Note: the PDK is modified. The flow below ran on IHP SG13G2 with a modified .lib file, in which the cells' delays, pin capacitances and power were randomly rescaled. The results are therefore not those of the original IHP SG13G2. The other PDK files (.lef, .gds, wire RC) are unchanged.

### src/rtl/divider_if.sv
`default_nettype none
// +----------------------------------------------------------------------+
// | Module   : divider_if                                                |
// | Purpose  : Issue / writeback bundle between the divide reservation   |
// |            station and the iterative divider.                        |
// | Revision : 1.0  initial release                                      |
// +----------------------------------------------------------------------+
interface divider_if;
  // Issue side
  logic        start;
  logic [31:0] A;
  logic [31:0] B;
  logic        is_signed;
  logic        want_rem;
  logic [4:0]  dst_tag;
  logic [4:0]  dst;
  logic        wr_en;
  // Status / writeback side
  logic        busy;
  logic        done_div;
  logic [31:0] result;
  logic [4:0]  dst_tag_div;
  logic [4:0]  dst_div;
  logic        wr_en_div;

  // Issuer drives the operation, the divider drives status and writeback
  modport master (
    output start, A, B, is_signed, want_rem, dst_tag, dst, wr_en,
    input  busy, done_div, result, dst_tag_div, dst_div, wr_en_div
  );

  modport slave (
    input  start, A, B, is_signed, want_rem, dst_tag, dst, wr_en,
    output busy, done_div, result, dst_tag_div, dst_div, wr_en_div
  );
endinterface
`default_nettype wire

### src/rtl/divider.sv
`default_nettype none
// +----------------------------------------------------------------------+
// | Module   : divider                                                   |
// | Purpose  : Non-pipelined 32-bit radix-2 restoring divider with       |
// |            signed/unsigned support, quotient or remainder result,    |
// |            and tagged one-cycle writeback pulse.                     |
// | Revision : 1.0  initial release                                      |
// +----------------------------------------------------------------------+
module divider (
  input  wire logic  clk,
  input  wire logic  reset,
  divider_if.slave   bus
);

  typedef enum logic [1:0] {
    IDLE = 2'd0,
    RUN  = 2'd1,
    FIX  = 2'd2
  } state_t;

  state_t      state;
  state_t      state_next;

  // Operation latches captured at the accept edge
  logic [4:0]  tag_q;
  logic [4:0]  dst_q;
  logic        wr_en_q;
  logic        want_rem_q;
  logic        sign_a;
  logic        sign_b;
  logic [31:0] a_orig;

  // Iteration datapath
  logic [31:0] quo;
  logic [31:0] rem;
  logic [31:0] divisor;
  logic [4:0]  count;

  // Registered writeback outputs
  logic        done_r;
  logic        wr_en_div_r;
  logic [31:0] result_r;
  logic [4:0]  dst_tag_div_r;
  logic [4:0]  dst_div_r;

  // Combinational helpers
  logic [31:0] a_mag;
  logic [31:0] b_mag;
  logic [32:0] rem_shift;
  logic        rem_ge;
  logic [31:0] rem_sub;
  logic [31:0] quo_fix;
  logic [31:0] rem_fix;

  // Operand magnitudes; unsigned operands pass straight through
  assign a_mag = (bus.is_signed && bus.A[31]) ? (~bus.A + 32'd1) : bus.A;
  assign b_mag = (bus.is_signed && bus.B[31]) ? (~bus.B + 32'd1) : bus.B;

  // The partial remainder is conceptually 33 bits wide only right after the
  // shift; once the trial subtraction is resolved it always fits in 32 bits,
  // so only 32 bits are stored.
  assign rem_shift = {rem, quo[31]};
  assign rem_ge    = (rem_shift >= {1'b0, divisor});
  assign rem_sub   = rem_shift[31:0] - divisor;

  // Final sign/zero-divisor correction applied during FIX
  always_comb begin
    quo_fix = quo;
    rem_fix = rem;
    if (divisor == 32'd0) begin
      quo_fix = 32'hFFFF_FFFF;
      rem_fix = a_orig;
    end else begin
      if (sign_a ^ sign_b) quo_fix = ~quo + 32'd1;
      if (sign_a)          rem_fix = ~rem + 32'd1;
    end
  end

  // State register
  always_ff @(posedge clk or posedge reset) begin
    if (reset) state <= IDLE;
    else       state <= state_next;
  end

  // Next-state logic
  always_comb begin
    state_next = state;
    case (state)
      IDLE:    if (bus.start) state_next = RUN;
      RUN:     if (count == 5'd31) state_next = FIX;
      FIX:     state_next = IDLE;
      default: state_next = IDLE;
    endcase
  end

  // Operand capture, restoring iterations and writeback registers
  always_ff @(posedge clk or posedge reset) begin
    if (reset) begin
      tag_q         <= 5'd0;
      dst_q         <= 5'd0;
      wr_en_q       <= 1'b0;
      want_rem_q    <= 1'b0;
      sign_a        <= 1'b0;
      sign_b        <= 1'b0;
      a_orig        <= 32'd0;
      quo           <= 32'd0;
      rem           <= 32'd0;
      divisor       <= 32'd0;
      count         <= 5'd0;
      done_r        <= 1'b0;
      wr_en_div_r   <= 1'b0;
      result_r      <= 32'd0;
      dst_tag_div_r <= 5'd0;
      dst_div_r     <= 5'd0;
    end else begin
      done_r      <= 1'b0;
      wr_en_div_r <= 1'b0;
      case (state)
        IDLE: begin
          if (bus.start) begin
            tag_q      <= bus.dst_tag;
            dst_q      <= bus.dst;
            wr_en_q    <= bus.wr_en;
            want_rem_q <= bus.want_rem;
            sign_a     <= bus.is_signed & bus.A[31];
            sign_b     <= bus.is_signed & bus.B[31];
            a_orig     <= bus.A;
            quo        <= a_mag;
            divisor    <= b_mag;
            rem        <= 32'd0;
            count      <= 5'd0;
          end
        end
        RUN: begin
          rem   <= rem_ge ? rem_sub : rem_shift[31:0];
          quo   <= {quo[30:0], rem_ge};
          count <= count + 5'd1;
        end
        FIX: begin
          result_r      <= want_rem_q ? rem_fix : quo_fix;
          done_r        <= 1'b1;
          wr_en_div_r   <= wr_en_q;
          dst_tag_div_r <= tag_q;
          dst_div_r     <= dst_q;
        end
        default: ;
      endcase
    end
  end

  assign bus.busy        = (state != IDLE);
  assign bus.done_div    = done_r;
  assign bus.wr_en_div   = wr_en_div_r;
  assign bus.result      = result_r;
  assign bus.dst_tag_div = dst_tag_div_r;
  assign bus.dst_div     = dst_div_r;

endmodule
`default_nettype wire

### src/flat_wrapper.sv
// flat-port wrapper written by rule: the top's interface ports become plain ports
module divider_flat 
  (clk, reset, bus_start, bus_A, bus_B, bus_is_signed, bus_want_rem, bus_dst_tag, bus_dst, bus_wr_en, bus_busy, bus_done_div, bus_result, bus_dst_tag_div, bus_dst_div, bus_wr_en_div);
  divider_if bus_i ();
  input  wire logic clk;
  input  wire logic reset;
  input wire logic [$bits(bus_i.start)-1:0] bus_start;
  input wire logic [$bits(bus_i.A)-1:0] bus_A;
  input wire logic [$bits(bus_i.B)-1:0] bus_B;
  input wire logic [$bits(bus_i.is_signed)-1:0] bus_is_signed;
  input wire logic [$bits(bus_i.want_rem)-1:0] bus_want_rem;
  input wire logic [$bits(bus_i.dst_tag)-1:0] bus_dst_tag;
  input wire logic [$bits(bus_i.dst)-1:0] bus_dst;
  input wire logic [$bits(bus_i.wr_en)-1:0] bus_wr_en;
  output wire logic [$bits(bus_i.busy)-1:0] bus_busy;
  output wire logic [$bits(bus_i.done_div)-1:0] bus_done_div;
  output wire logic [$bits(bus_i.result)-1:0] bus_result;
  output wire logic [$bits(bus_i.dst_tag_div)-1:0] bus_dst_tag_div;
  output wire logic [$bits(bus_i.dst_div)-1:0] bus_dst_div;
  output wire logic [$bits(bus_i.wr_en_div)-1:0] bus_wr_en_div;
  assign bus_i.start = bus_start;
  assign bus_i.A = bus_A;
  assign bus_i.B = bus_B;
  assign bus_i.is_signed = bus_is_signed;
  assign bus_i.want_rem = bus_want_rem;
  assign bus_i.dst_tag = bus_dst_tag;
  assign bus_i.dst = bus_dst;
  assign bus_i.wr_en = bus_wr_en;
  assign bus_busy = bus_i.busy;
  assign bus_done_div = bus_i.done_div;
  assign bus_result = bus_i.result;
  assign bus_dst_tag_div = bus_i.dst_tag_div;
  assign bus_dst_div = bus_i.dst_div;
  assign bus_wr_en_div = bus_i.wr_en_div;
  divider u_core (.clk(clk), .reset(reset), .bus(bus_i));
endmodule
### config.mk
export PLATFORM = ihp-sg13g2
export DESIGN_NAME = divider_flat
export DESIGN_NICKNAME = d
export VERILOG_FILES = /design/src/rtl/divider_if.sv /design/src/rtl/divider.sv /design/src/flat_wrapper.sv
export SDC_FILE = /design/constraint.sdc
export NUM_CORES = 1
export LEC_CHECK = 0
export BUFFER_PORTS_ARGS = -buffer_cell sg13g2_buf_1
export CAP_MARGIN = 0
export CORE_MARGIN = 20
export CORE_UTILIZATION = 35
export CTS_CLUSTER_DIAMETER = 80
export DETAILED_ROUTE_END_ITERATION = 16
export LIB_FILES = /design/modified/sg13g2_stdcell_typ_1p20V_25C.lib
export PLACE_DENSITY_LB_ADDON = 0.12
export SLEW_MARGIN = 25
export SYNTH_ARGS = -nofsm -noshare
export SYNTH_HDL_FRONTEND = slang
export SYNTH_SLANG_ARGS = --single-unit
### constraint.sdc
create_clock -name clk -period 5.5 [get_ports clk]
set_clock_uncertainty 0.15 [all_clocks]
set_input_delay 1.375 -clock clk [delete_from_list [all_inputs] [get_ports clk]]
set_output_delay 1.375 -clock clk [all_outputs]
set_load 0.02 [all_outputs]
### ihp-sg13g2_excerpts/config.mk
# Excerpt of ihp-sg13g2/config.mk
# The design's config.mk overrides what is set with ?=.
export DONT_USE_CELLS += \
sg13g2_lgcp_1 \
sg13g2_sighold \
sg13g2_slgcp_1 \
sg13g2_dfrbp_2
export MIN_ROUTING_LAYER    ?= Metal2
export MAX_ROUTING_LAYER    ?= Metal5
### ihp-sg13g2_excerpts/tech.lef
# Excerpt of ihp-sg13g2/lef/sg13g2_tech.lef
LAYER Metal1
  TYPE ROUTING ;
  DIRECTION HORIZONTAL ;
  PITCH 0.42 ;
  WIDTH 0.16 ;
END Metal1
LAYER Metal2
  TYPE ROUTING ;
  DIRECTION VERTICAL ;
  PITCH 0.48 ;
  WIDTH 0.20 ;
END Metal2
LAYER Metal3
  TYPE ROUTING ;
  DIRECTION HORIZONTAL ;
  PITCH 0.42 ;
  WIDTH 0.20 ;
END Metal3
LAYER Metal4
  TYPE ROUTING ;
  DIRECTION VERTICAL ;
  PITCH 0.48 ;
  WIDTH 0.20 ;
END Metal4
LAYER Metal5
  TYPE ROUTING ;
  DIRECTION HORIZONTAL ;
  PITCH 0.42 ;
  WIDTH 0.20 ;
END Metal5
# Excerpt of ihp-sg13g2/lef/sg13g2_stdcell.lef
SITE CoreSite
  CLASS CORE ;
  SIZE 0.48 BY 3.78 ;
END CoreSite
### ihp-sg13g2_excerpts/setRC.tcl
# Excerpt of ihp-sg13g2/setRC.tcl
# Resistance in kohm and capacitance in pF, per um of wire. Final timing uses extracted values instead.
set_layer_rc -layer Metal2 -resistance 2.53519E-03 -capacitance 1.69121E-04
set_layer_rc -layer Metal3 -resistance 1.54329E-03 -capacitance 1.82832E-04
set_layer_rc -layer Metal4 -resistance 6.31424E-04 -capacitance 1.66454E-04
set_layer_rc -layer Metal5 -resistance 6.84051E-04 -capacitance 8.57431E-05
set_wire_rc -signal -resistance 2.07259E-03 -capacitance 1.73072E-04
set_wire_rc -clock -resistance 2.48603E-03 -capacitance 1.44812E-04
### ihp-sg13g2_excerpts/modified/cells.lib
/* modified .lib: these are not the original PDK's values */
/* An excerpt, not the whole library; the values are the modified ones that the flow read. It holds,
   for a selection of cell families, the type with the most total area after synthesis. Some cells
   of the worst setup path after synthesis are included. Delay tables are given for some arcs of
   that path, cut to the rows and columns near its slews and loads. The other tables are samples,
   cut to their first index points. Everything else is left out. */
/* /design/modified/sg13g2_stdcell_typ_1p20V_25C.lib (modified) */
library (sg13g2_stdcell_typ_1p20V_25C) {
  delay_model : table_lookup;
  capacitive_load_unit (1,pf);
  leakage_power_unit : "1pW";
  time_unit : "1ns";
  voltage_unit : "1V";
  nom_voltage : 1.2;
  power_lut_template (POWER_7x7ds1) {
    variable_1 : input_transition_time;
    variable_2 : total_output_net_capacitance;
  }
  lu_table_template (TIMING_DELAY_7x7ds1) {
    variable_1 : input_net_transition;
    variable_2 : total_output_net_capacitance;
  }
  power_lut_template (passive_POWER_7x1ds1) {
    variable_1 : input_transition_time;
  }
  cell (sg13g2_a21oi_1) {
    area : 9.072;
    cell_leakage_power : 228.954;
    pin (Y) {
      direction : "output";
      function : "!((A1*A2)+B1)";
    }
    pin (A1) {
      direction : "input";
      capacitance : 0.00352629;
      rise_capacitance : 0.00349353;
      fall_capacitance : 0.00355905;
    }
    pin (A2) {
      direction : "input";
      capacitance : 0.0035679;
      rise_capacitance : 0.00362211;
      fall_capacitance : 0.0035137;
    }
    pin (B1) {
      direction : "input";
      capacitance : 0.0033676;
      rise_capacitance : 0.0034501;
      fall_capacitance : 0.00328511;
    }
  }
  cell (sg13g2_a21oi_2) {
    area : 14.5152;
    pin (Y) {
      direction : "output";
      function : "!((A1*A2)+B1)";
      timing () {
        related_pin : "A2";
        timing_sense : negative_unate;
        timing_type : combinational;
        cell_rise (TIMING_DELAY_7x7ds1) {
          index_1 ("0.0186, 0.0966");
          index_2 ("0.001, 0.0468");
          values ( \
            "0.0311072, 0.113291", \
            "0.0479146, 0.133502" \
          );
        }
      }
    }
    pin (A1) {
      direction : "input";
      capacitance : 0.00680126;
      rise_capacitance : 0.00673699;
      fall_capacitance : 0.00686551;
    }
    pin (A2) {
      direction : "input";
      capacitance : 0.00711393;
      rise_capacitance : 0.00722049;
      fall_capacitance : 0.00700736;
    }
    pin (B1) {
      direction : "input";
      capacitance : 0.00659893;
      rise_capacitance : 0.00676453;
      fall_capacitance : 0.00643332;
    }
  }
  cell (sg13g2_and2_1) {
    area : 9.072;
    cell_leakage_power : 209.167;
    pin (X) {
      direction : "output";
      function : "(A*B)";
    }
    pin (A) {
      direction : "input";
      capacitance : 0.00289852;
      rise_capacitance : 0.00290058;
      fall_capacitance : 0.00289644;
    }
    pin (B) {
      direction : "input";
      capacitance : 0.00289118;
      rise_capacitance : 0.00295203;
      fall_capacitance : 0.00283032;
    }
  }
  cell (sg13g2_and4_2) {
    area : 16.3296;
    pin (X) {
      direction : "output";
      function : "(A*B*C*D)";
      timing () {
        related_pin : "D";
        timing_sense : positive_unate;
        timing_type : combinational;
        cell_rise (TIMING_DELAY_7x7ds1) {
          index_1 ("0.0966, 0.174");
          index_2 ("0.001, 0.0468");
          values ( \
            "0.14745, 0.221943", \
            "0.163734, 0.238827" \
          );
        }
      }
    }
    pin (A) {
      direction : "input";
      capacitance : 0.00270598;
      rise_capacitance : 0.00269604;
      fall_capacitance : 0.00271594;
    }
    pin (B) {
      direction : "input";
      capacitance : 0.00284154;
      rise_capacitance : 0.00288616;
      fall_capacitance : 0.00279693;
    }
    pin (C) {
      direction : "input";
      capacitance : 0.00283904;
      rise_capacitance : 0.00289422;
      fall_capacitance : 0.00278387;
    }
    pin (D) {
      direction : "input";
      capacitance : 0.00284669;
      rise_capacitance : 0.0029126;
      fall_capacitance : 0.00278079;
    }
  }
  cell (sg13g2_buf_1) {
    area : 7.2576;
    cell_leakage_power : 147.825;
    pin (X) {
      direction : "output";
      function : "A";
    }
    pin (A) {
      direction : "input";
      capacitance : 0.00235393;
      rise_capacitance : 0.00238444;
      fall_capacitance : 0.00232341;
    }
  }
  cell (sg13g2_buf_4) {
    area : 14.5152;
    pin (X) {
      direction : "output";
      function : "A";
      timing () {
        related_pin : "A";
        timing_sense : positive_unate;
        timing_type : combinational;
        cell_fall (TIMING_DELAY_7x7ds1) {
          index_1 ("0.0186, 0.0966");
          index_2 ("0.001, 0.0936, 0.156");
          values ( \
            "0.0399645, 0.0810534, 0.103718", \
            "0.0639009, 0.105635, 0.1284" \
          );
        }
      }
    }
    pin (A) {
      direction : "input";
      capacitance : 0.00385024;
      rise_capacitance : 0.00401357;
      fall_capacitance : 0.00368691;
    }
  }
  cell (sg13g2_dfrbpq_1) {
    area : 48.9888;
    cell_leakage_power : 627.935;
    pin (Q) {
      direction : "output";
      function : "IQ";
      timing () {
        related_pin : "CLK";
        timing_sense : non_unate;
        timing_type : rising_edge;
        cell_rise (TIMING_DELAY_7x7ds1) {
          index_1 ("0.0186, 0.0966");
          index_2 ("0.001, 0.0234");
          values ( \
            "0.0922241, 0.130718", \
            "0.114391, 0.153224" \
          );
        }
      }
    }
    pin (CLK) {
      direction : "input";
      capacitance : 0.00351749;
      rise_capacitance : 0.00377107;
      fall_capacitance : 0.00322165;
      internal_power () {
        rise_power (passive_POWER_7x1ds1) {
          index_1 ("0.0186, 0.0966");
          values ( \
            "0.0079537, 0.00767556" \
          );
        }
      }
    }
    pin (D) {
      direction : "input";
      capacitance : 0.00180292;
      rise_capacitance : 0.0017901;
      fall_capacitance : 0.00181574;
    }
    pin (RESET_B) {
      direction : "input";
      capacitance : 0.00646006;
      rise_capacitance : 0.00647267;
      fall_capacitance : 0.00644954;
    }
    ff (IQ,IQN) {
      clear : "RESET_B'";
      clocked_on : "CLK";
      next_state : "D";
    }
  }
  cell (sg13g2_inv_1) {
    area : 5.4432;
    cell_leakage_power : 83.7943;
    pin (Y) {
      direction : "output";
      function : "!(A)";
      timing () {
        related_pin : "A";
        timing_sense : negative_unate;
        timing_type : combinational;
        cell_rise (TIMING_DELAY_7x7ds1) {
          index_1 ("0.0186, 0.0966");
          index_2 ("0.001, 0.0234, 0.039");
          values ( \
            "0.0146009, 0.0602768, 0.0909773", \
            "0.0282817, 0.0904391, 0.122363" \
          );
        }
      }
    }
    pin (A) {
      direction : "input";
      capacitance : 0.00372769;
      rise_capacitance : 0.00379496;
      fall_capacitance : 0.00366042;
    }
  }
  cell (sg13g2_mux2_1) {
    area : 18.144;
    cell_leakage_power : 283.29;
    pin (X) {
      direction : "output";
      function : "(!S*A0)+(S*A1)";
      timing () {
        related_pin : "A0";
        timing_sense : positive_unate;
        timing_type : combinational;
        cell_rise (TIMING_DELAY_7x7ds1) {
          index_1 ("0.0186, 0.0966");
          index_2 ("0.001, 0.0234");
          values ( \
            "0.0855388, 0.162", \
            "0.12399, 0.200812" \
          );
        }
      }
    }
    pin (A0) {
      direction : "input";
      capacitance : 0.0030308;
      rise_capacitance : 0.00307708;
      fall_capacitance : 0.00298451;
    }
    pin (A1) {
      direction : "input";
      capacitance : 0.00314422;
      rise_capacitance : 0.00319032;
      fall_capacitance : 0.00309813;
    }
    pin (S) {
      direction : "input";
      capacitance : 0.00550484;
      rise_capacitance : 0.00555528;
      fall_capacitance : 0.00545439;
    }
  }
  cell (sg13g2_nand2_1) {
    area : 7.2576;
    cell_leakage_power : 130.805;
    pin (Y) {
      direction : "output";
      function : "!(A*B)";
    }
    pin (A) {
      direction : "input";
      capacitance : 0.00297251;
      rise_capacitance : 0.00301547;
      fall_capacitance : 0.00292955;
    }
    pin (B) {
      direction : "input";
      capacitance : 0.00306746;
      rise_capacitance : 0.00318891;
      fall_capacitance : 0.00294601;
    }
  }
  cell (sg13g2_nand4_1) {
    area : 10.8864;
    pin (Y) {
      direction : "output";
      function : "!(A*B*C*D)";
      timing () {
        related_pin : "D";
        timing_sense : negative_unate;
        timing_type : combinational;
        cell_fall (TIMING_DELAY_7x7ds1) {
          index_1 ("0.0186, 0.0966, 0.174, 0.3294");
          index_2 ("0.001, 0.0234");
          values ( \
            "0.0630468, 0.198276", \
            "0.0826834, 0.220389", \
            "0.09614, 0.238211", \
            "0.115892, 0.269051" \
          );
        }
      }
    }
    pin (A) {
      direction : "input";
      capacitance : 0.00295716;
      rise_capacitance : 0.00298954;
      fall_capacitance : 0.00292477;
    }
    pin (B) {
      direction : "input";
      capacitance : 0.00310065;
      rise_capacitance : 0.00320019;
      fall_capacitance : 0.0030011;
    }
    pin (C) {
      direction : "input";
      capacitance : 0.00311994;
      rise_capacitance : 0.00323257;
      fall_capacitance : 0.00300731;
    }
    pin (D) {
      direction : "input";
      capacitance : 0.00308932;
      rise_capacitance : 0.00321491;
      fall_capacitance : 0.00296374;
    }
  }
  cell (sg13g2_nor2_1) {
    area : 7.2576;
    cell_leakage_power : 165.018;
    pin (Y) {
      direction : "output";
      function : "!(A+B)";
    }
    pin (A) {
      direction : "input";
      capacitance : 0.00377044;
      rise_capacitance : 0.0037351;
      fall_capacitance : 0.00380578;
    }
    pin (B) {
      direction : "input";
      capacitance : 0.00361963;
      rise_capacitance : 0.00371103;
      fall_capacitance : 0.00352822;
    }
  }
  cell (sg13g2_nor4_2) {
    area : 21.7728;
    pin (Y) {
      direction : "output";
      function : "!(A+B+C+D)";
      timing () {
        related_pin : "D";
        timing_sense : negative_unate;
        timing_type : combinational;
        cell_rise (TIMING_DELAY_7x7ds1) {
          index_1 ("0.0186, 0.0966, 0.174");
          index_2 ("0.001, 0.0468");
          values ( \
            "0.0666245, 0.363708", \
            "0.0925948, 0.391118", \
            "0.111719, 0.420335" \
          );
        }
      }
    }
    pin (A) {
      direction : "input";
      capacitance : 0.00714101;
      rise_capacitance : 0.00705851;
      fall_capacitance : 0.0072235;
    }
    pin (B) {
      direction : "input";
      capacitance : 0.00708928;
      rise_capacitance : 0.00706776;
      fall_capacitance : 0.00711078;
    }
    pin (C) {
      direction : "input";
      capacitance : 0.00703335;
      rise_capacitance : 0.00706819;
      fall_capacitance : 0.00699852;
    }
    pin (D) {
      direction : "input";
      capacitance : 0.00686212;
      rise_capacitance : 0.00709116;
      fall_capacitance : 0.00663308;
    }
  }
  cell (sg13g2_o21ai_1) {
    area : 9.072;
    cell_leakage_power : 196.292;
    pin (Y) {
      direction : "output";
      function : "!((A1+A2)*B1)";
      timing () {
        related_pin : "A1";
        timing_sense : negative_unate;
        timing_type : combinational;
        cell_rise (TIMING_DELAY_7x7ds1) {
          index_1 ("0.0186, 0.0966");
          index_2 ("0.001, 0.0234, 0.039");
          values ( \
            "0.043447, 0.145358, 0.21514", \
            "0.0619764, 0.166421, 0.236387" \
          );
        }
      }
      internal_power () {
        related_pin : "B1";
        rise_power (POWER_7x7ds1) {
          index_1 ("0.0186, 0.0966, 0.174");
          index_2 ("0.001, 0.0234");
          values ( \
            "0.00112199, 0.00146223", \
            "0.00102038, 0.00130586", \
            "0.00111862, 0.00121003" \
          );
        }
      }
    }
    pin (A1) {
      direction : "input";
      capacitance : 0.00414701;
      rise_capacitance : 0.00426094;
      fall_capacitance : 0.00403307;
    }
    pin (A2) {
      direction : "input";
      capacitance : 0.00410894;
      rise_capacitance : 0.00433887;
      fall_capacitance : 0.003879;
    }
    pin (B1) {
      direction : "input";
      capacitance : 0.00394784;
      rise_capacitance : 0.00405853;
      fall_capacitance : 0.00383716;
    }
  }
  cell (sg13g2_or2_1) {
    area : 9.072;
    cell_leakage_power : 249.322;
    pin (X) {
      direction : "output";
      function : "(A+B)";
    }
    pin (A) {
      direction : "input";
      capacitance : 0.00271563;
      rise_capacitance : 0.00270523;
      fall_capacitance : 0.00272601;
    }
    pin (B) {
      direction : "input";
      capacitance : 0.00252683;
      rise_capacitance : 0.00258386;
      fall_capacitance : 0.0024698;
    }
  }
  cell (sg13g2_or3_1) {
    area : 12.7008;
    pin (X) {
      direction : "output";
      function : "(A+B+C)";
      timing () {
        related_pin : "C";
        timing_sense : positive_unate;
        timing_type : combinational;
        cell_fall (TIMING_DELAY_7x7ds1) {
          index_1 ("0.0186, 0.0966, 0.174");
          index_2 ("0.001, 0.0234, 0.039");
          values ( \
            "0.114893, 0.191107, 0.230283", \
            "0.144131, 0.22101, 0.259877", \
            "0.167652, 0.245864, 0.285212" \
          );
        }
      }
    }
    pin (A) {
      direction : "input";
      capacitance : 0.00285365;
      rise_capacitance : 0.00286529;
      fall_capacitance : 0.00284203;
    }
    pin (B) {
      direction : "input";
      capacitance : 0.00278039;
      rise_capacitance : 0.00282082;
      fall_capacitance : 0.00273997;
    }
    pin (C) {
      direction : "input";
      capacitance : 0.00264339;
      rise_capacitance : 0.00274933;
      fall_capacitance : 0.00253746;
    }
  }
  cell (sg13g2_xnor2_1) {
    area : 14.5152;
    cell_leakage_power : 251.249;
    pin (Y) {
      direction : "output";
      function : "!(A^B)";
      timing () {
        related_pin : "A";
        timing_sense : non_unate;
        timing_type : combinational;
        cell_rise (TIMING_DELAY_7x7ds1) {
          index_1 ("0.0186, 0.0966");
          index_2 ("0.001, 0.0234");
          values ( \
            "0.0380773, 0.13049", \
            "0.0573565, 0.153008" \
          );
        }
      }
      internal_power () {
        related_pin : "B";
        rise_power (POWER_7x7ds1) {
          index_1 ("0.0186, 0.0966");
          index_2 ("0.001, 0.0234, 0.039");
          values ( \
            "0.00501144, 0.00499061, 0.00487691", \
            "0.00479901, 0.00489833, 0.00487419" \
          );
        }
      }
    }
    pin (A) {
      direction : "input";
      capacitance : 0.0075332;
      rise_capacitance : 0.00757767;
      fall_capacitance : 0.00748872;
    }
    pin (B) {
      direction : "input";
      capacitance : 0.00681834;
      rise_capacitance : 0.00684688;
      fall_capacitance : 0.00678979;
    }
  }
}
# results with the modified .lib
# Use of the excerpt's cells after synthesis
# synth_cell_usage
cell	count	total_area_um2
dfrbpq_1	193	9454.8
o21ai_1	214	1941.4
xnor2_1	125	1814.4
buf_1	203	1473.3
nand2_1	183	1328.1
mux2_1	56	1016.1
a21oi_1	106	961.6
nor2_1	88	638.7
inv_1	70	381.0
nand4_1	26	283.0
nor4_2	11	239.5
and2_1	20	181.4
or2_1	11	99.8
buf_4	5	72.6
or3_1	5	63.5
and4_2	1	16.3
a21oi_2	1	14.5
other types (20)	361	4181.1
total	1679	24161.3

# Cell delays on the worst setup path before layout
# No wires, ideal clock.
# synth_path_start
path_type	input-to-reg
input_arrival_ns	1.3750
# synth_path_arcs
cell	arc	edges	input_transition_ns	fanout	output_load_pF	arc_delay_ns
buf_16	A -> X	fall -> fall	0.0000	4	0.0226	0.0372
nor4_2	A -> Y	fall -> rise	0.0126	3	0.0096	0.1720
and4_2	D -> X	rise -> rise	0.1512	3	0.0099	0.1735
nand4_1	D -> Y	rise -> fall	0.0420	3	0.0120	0.1359
nor4_2	D -> Y	fall -> rise	0.1263	3	0.0101	0.1601
nand4_1	D -> Y	rise -> fall	0.1669	3	0.0124	0.1670
nor4_2	C -> Y	fall -> rise	0.1330	3	0.0105	0.1939
nand3_1	C -> Y	rise -> fall	0.1692	1	0.0037	0.0888
buf_4	A -> X	fall -> fall	0.0509	4	0.0170	0.0570
nor4_2	D -> Y	fall -> rise	0.0186	2	0.0096	0.1223
nand2b_2	B -> Y	rise -> fall	0.1515	3	0.0094	0.0625
or3_1	C -> X	fall -> fall	0.0473	1	0.0070	0.1462
a21oi_2	A2 -> Y	fall -> rise	0.0473	1	0.0032	0.0412
a21o_1	B1 -> X	rise -> rise	0.0258	1	0.0018	0.0356
# synth_path_end
arrival_ns	2.9681
required_time_ns	5.2828
path_slack_ns	2.3148

# results with the modified .lib
==> flow_summary.toml <==
[sta]
hold_violations = 0
period_share_pct = 62.8
worst-slew-pin-transition_ps = 536
report.final.slew_viol_count = 0
finalHoldWorstSlack_ps = 16.1
tns_ps = 0
period_minus_slack_ps = 3450
unrepaired_setup_endpoints_after_global_routing = "no"
setup_viol_count_final = 0
fanout_violations = 1
timing.slew.headroom_pct = 78.6
timing.fmax_mhz = 289

[critical_path]
worst-endpoint-required_ps = 5520
max_stage_delay_ps = 270
cp_common_cell = "sg13g2_nor4_2"
criticalPathCategory = "input port to flop"
critical_path.cell_chain = "buf_1, nor4_2, and4_2, nand4_1, nor4_2, nand4_1, nor4_2, nand3_1, nor4_2, nand2b_2, or3_1, a21oi_2, a21o_1"
worstSetupStartpointType = "input port"
crit_path_top_delay_cell = "sg13g2_nor4_2"
worst-endpoint-arrival_ps = 3470
critical_path_peak_fanout = 4
cp-end-kind = "flop"

[grt]
globalRouteTotalUtil_pct = 8.18
grt_first_pass_wirelength_mm = 87.3
gr-usage-metal2_pct = 19.6
first_global_vias = 12288
top_usage_layer = "Metal2"
metal3_usage_pct = 13.6
grt_max_degree = 17
gr-total-overflow = 0
grt_antenna_before_repair = 0
grt.metal4_usage_pct = 0.0832

[worst_hold_path]
hold_path.class = "flop to flop"

[die]
dieWidth_um = 303
die_area_um2 = 91700
floorplan.initialDensity_pct = 35.8
dieHeight_um = 303
fp.coreArea_um2 = 67500
rows = 68
boundaryPins = 125
tap-cell-count = 0

[detailed_routing]
metal4_wirelength_mm = 1.64
detail_route.vias_per_cell = 6.65
first_pass_iters = 5
finalWirelength_mm = 58.0
dr_wl_metal3_mm = 26.6
via_count = 11756
wl_per_cell_um = 32.8
drt-initial-drc-count = 584
postRouteAntennaNets = 0
drc = 0
drt-metal2-wl_mm = 29.7

[status]
status = "complete, but fails checks"
failed_checks = "fanout limit"

[cts]
clk_pin_slew_worst_paths_ps = 20
postCtsSetupBuffers = 0
cts_buffers = 49
clk_latency_ps = 240
tritoncts_clock_tree = "built"
cts.hold.buffers_added = 0
cts-htree-levels = 5
clock_tree.buffer_depth = 3
tritoncts_num_sinks = 193
clock_tree.root_cell = "sg13g2_buf_8"
cts-resized-gates = 0

[final_layout]
postLayoutCoreUtil_pct = 38.2
antenna_cells_inserted = 0
layout_common_cells = "264 x sg13g2_buf_1, 214 x sg13g2_o21ai_1, 193 x sg13g2_dfrbpq_1, 183 x sg13g2_nand2_1, 125 x sg13g2_xnor2_1"
layout-drive-gt1-share_pct = 3.84
final-instance-count-excl-fill = 1769
area_growth_pct = 6.73
most_common_cell_after_layout_fill_and_taps_aside = "sg13g2_buf_1"
number_of_nets_in_the_layout = 1850

[placed_design]
port_buffers = 124
dp_hpwl_mm = 46.3
placedCellCount = 1719
globalplace.congestion = 0.509

[pwr]
leakage_nw = 4460
cellPowerDensity_nw_per_um2 = 263
worst_ir_drop_vdd_uv = 10500

[yosys]
synth_area_per_cell_um2 = 14.4
yosysWarningCount = 1
seq_area_frac_synth_pct = 39.1
synthesis.instances = 1679
synth_cell_types = 37
postSynthNetCount = 1759
mappedNetlistArea_um2 = 24200
synth.ff_latch_count = 193

[job]
max_cap_viol_count = 0
==> Yosys cell counts <==
cell type	instances	area [µm²]
sg13g2_a21o_1	26	330
sg13g2_a221oi_1	39	566
sg13g2_nor3_1	38	345
sg13g2_and4_2	1	16.3
sg13g2_a21oi_2	1	14.5
sg13g2_xor2_1	54	784
sg13g2_or3_1	5	63.5
sg13g2_buf_1	203	1470
sg13g2_and4_1	3	43.5
sg13g2_buf_16	1	45.4
sg13g2_or4_1	5	72.6
sg13g2_nand2_1	183	1330
sg13g2_nand2b_1	63	572
sg13g2_and2_1	20	181
sg13g2_a21oi_1	106	962
sg13g2_mux2_1	56	1020
sg13g2_buf_4	5	72.6
sg13g2_dfrbpq_1	193	9450
sg13g2_and3_1	6	76.2
sg13g2_or2_1	11	99.8
sg13g2_or2_2	2	21.8
sg13g2_nor2b_1	28	254
sg13g2_nor3_2	2	32.7
sg13g2_nand4_1	26	283
sg13g2_nor2_1	88	639
sg13g2_o21ai_1	214	1940
sg13g2_nand3b_1	4	50.8
sg13g2_nor4_2	11	240
sg13g2_inv_1	70	381
sg13g2_nor2_2	1	10.9
sg13g2_nand2b_2	1	14.5
sg13g2_buf_2	10	90.7
sg13g2_nor4_1	22	240
sg13g2_nand3_1	22	200
sg13g2_a22oi_1	29	315
sg13g2_buf_8	5	118
sg13g2_xnor2_1	125	1810
==> flip-flops by register name, indices dropped and copies added, names as in the netlist, 2 cells and up <==
register and cells:
u_core.bus.result 32, u_core.rem 32, u_core.quo 32, u_core.dst_q 5, u_core.bus.dst_div 5, u_core.tag_q 5, u_core.a_orig 32, u_core.divisor 32
u_core.state 2, u_core.bus.dst_tag_div 5, u_core.count 5
==> worst max-delay path: cells and delay by family <==
kind	cells	cell delay, ps
buf+inv	1	70
simple gates	10	1950
compound gates	2	80
==> metal layers <==
layer | vias up | share of wire (%)
Metal4 | 6 | 2.8
Metal2 | 5524 | 51
Metal5 | - | 0.093
Metal3 | 260 | 46
Metal1 | 5966 | -
==> kinds of logic after synthesis <==
family	share of synthesized area (%)
compound gates	17.1
flops	39.1
mux	4.21
simple gates	19.8
buf+inv	9.03
xor+xnor	10.8
==> metrics by stage <==
stage          instance area, µm²  total power, W  setup WS [ps]
2_1_floorplan               24200         0.00469           1100
3_3_place_gp                24300         0.00540           1850
3_5_place_dp                24300         0.00541           1780
4_1_cts                     25800         0.00680           2040
5_1_grt                     25800         0.00728           1830
6_report                    25800         0.00677           2050
==> area by class of cell <==
type | count | area, µm²
repair buffers | 264 | 1920
inverters | 70 | 381
clock buffers | 49 | 1500
fillers | 4346 | 41700
clock inverters | 1 | 5.44
flip-flops and latches | 193 | 9450
multi-input cells | 1192 | 12500
==> path summary, 6_finish.rpt <==
kind	startpoint	to	slack (ps)	cells after the start
setup / recovery	bus_B[1]	u_core.divisor[31]	2050	13
hold / removal	u_core.wr_en_q	u_core.bus.wr_en_div	20	1
setup reg to reg	u_core.rem[2]	u_core.bus.result[30]	2960	12
hold reg to reg	u_core.wr_en_q	u_core.bus.wr_en_div	20	1
max in group asynchronous	reset	u_core.bus.result[14]	3060	8
min in group asynchronous	reset	u_core.dst_q[1]	1200	2
==> where the power goes <==
| part | internal [W] | switching (W) |
|---|---|---|
| registers | 0.00199 | 0.000517 |
| logic | 0.000977 | 0.00194 |
| clock network | 0.000846 | 0.000504 |
(Power assumes the default switching activity.)
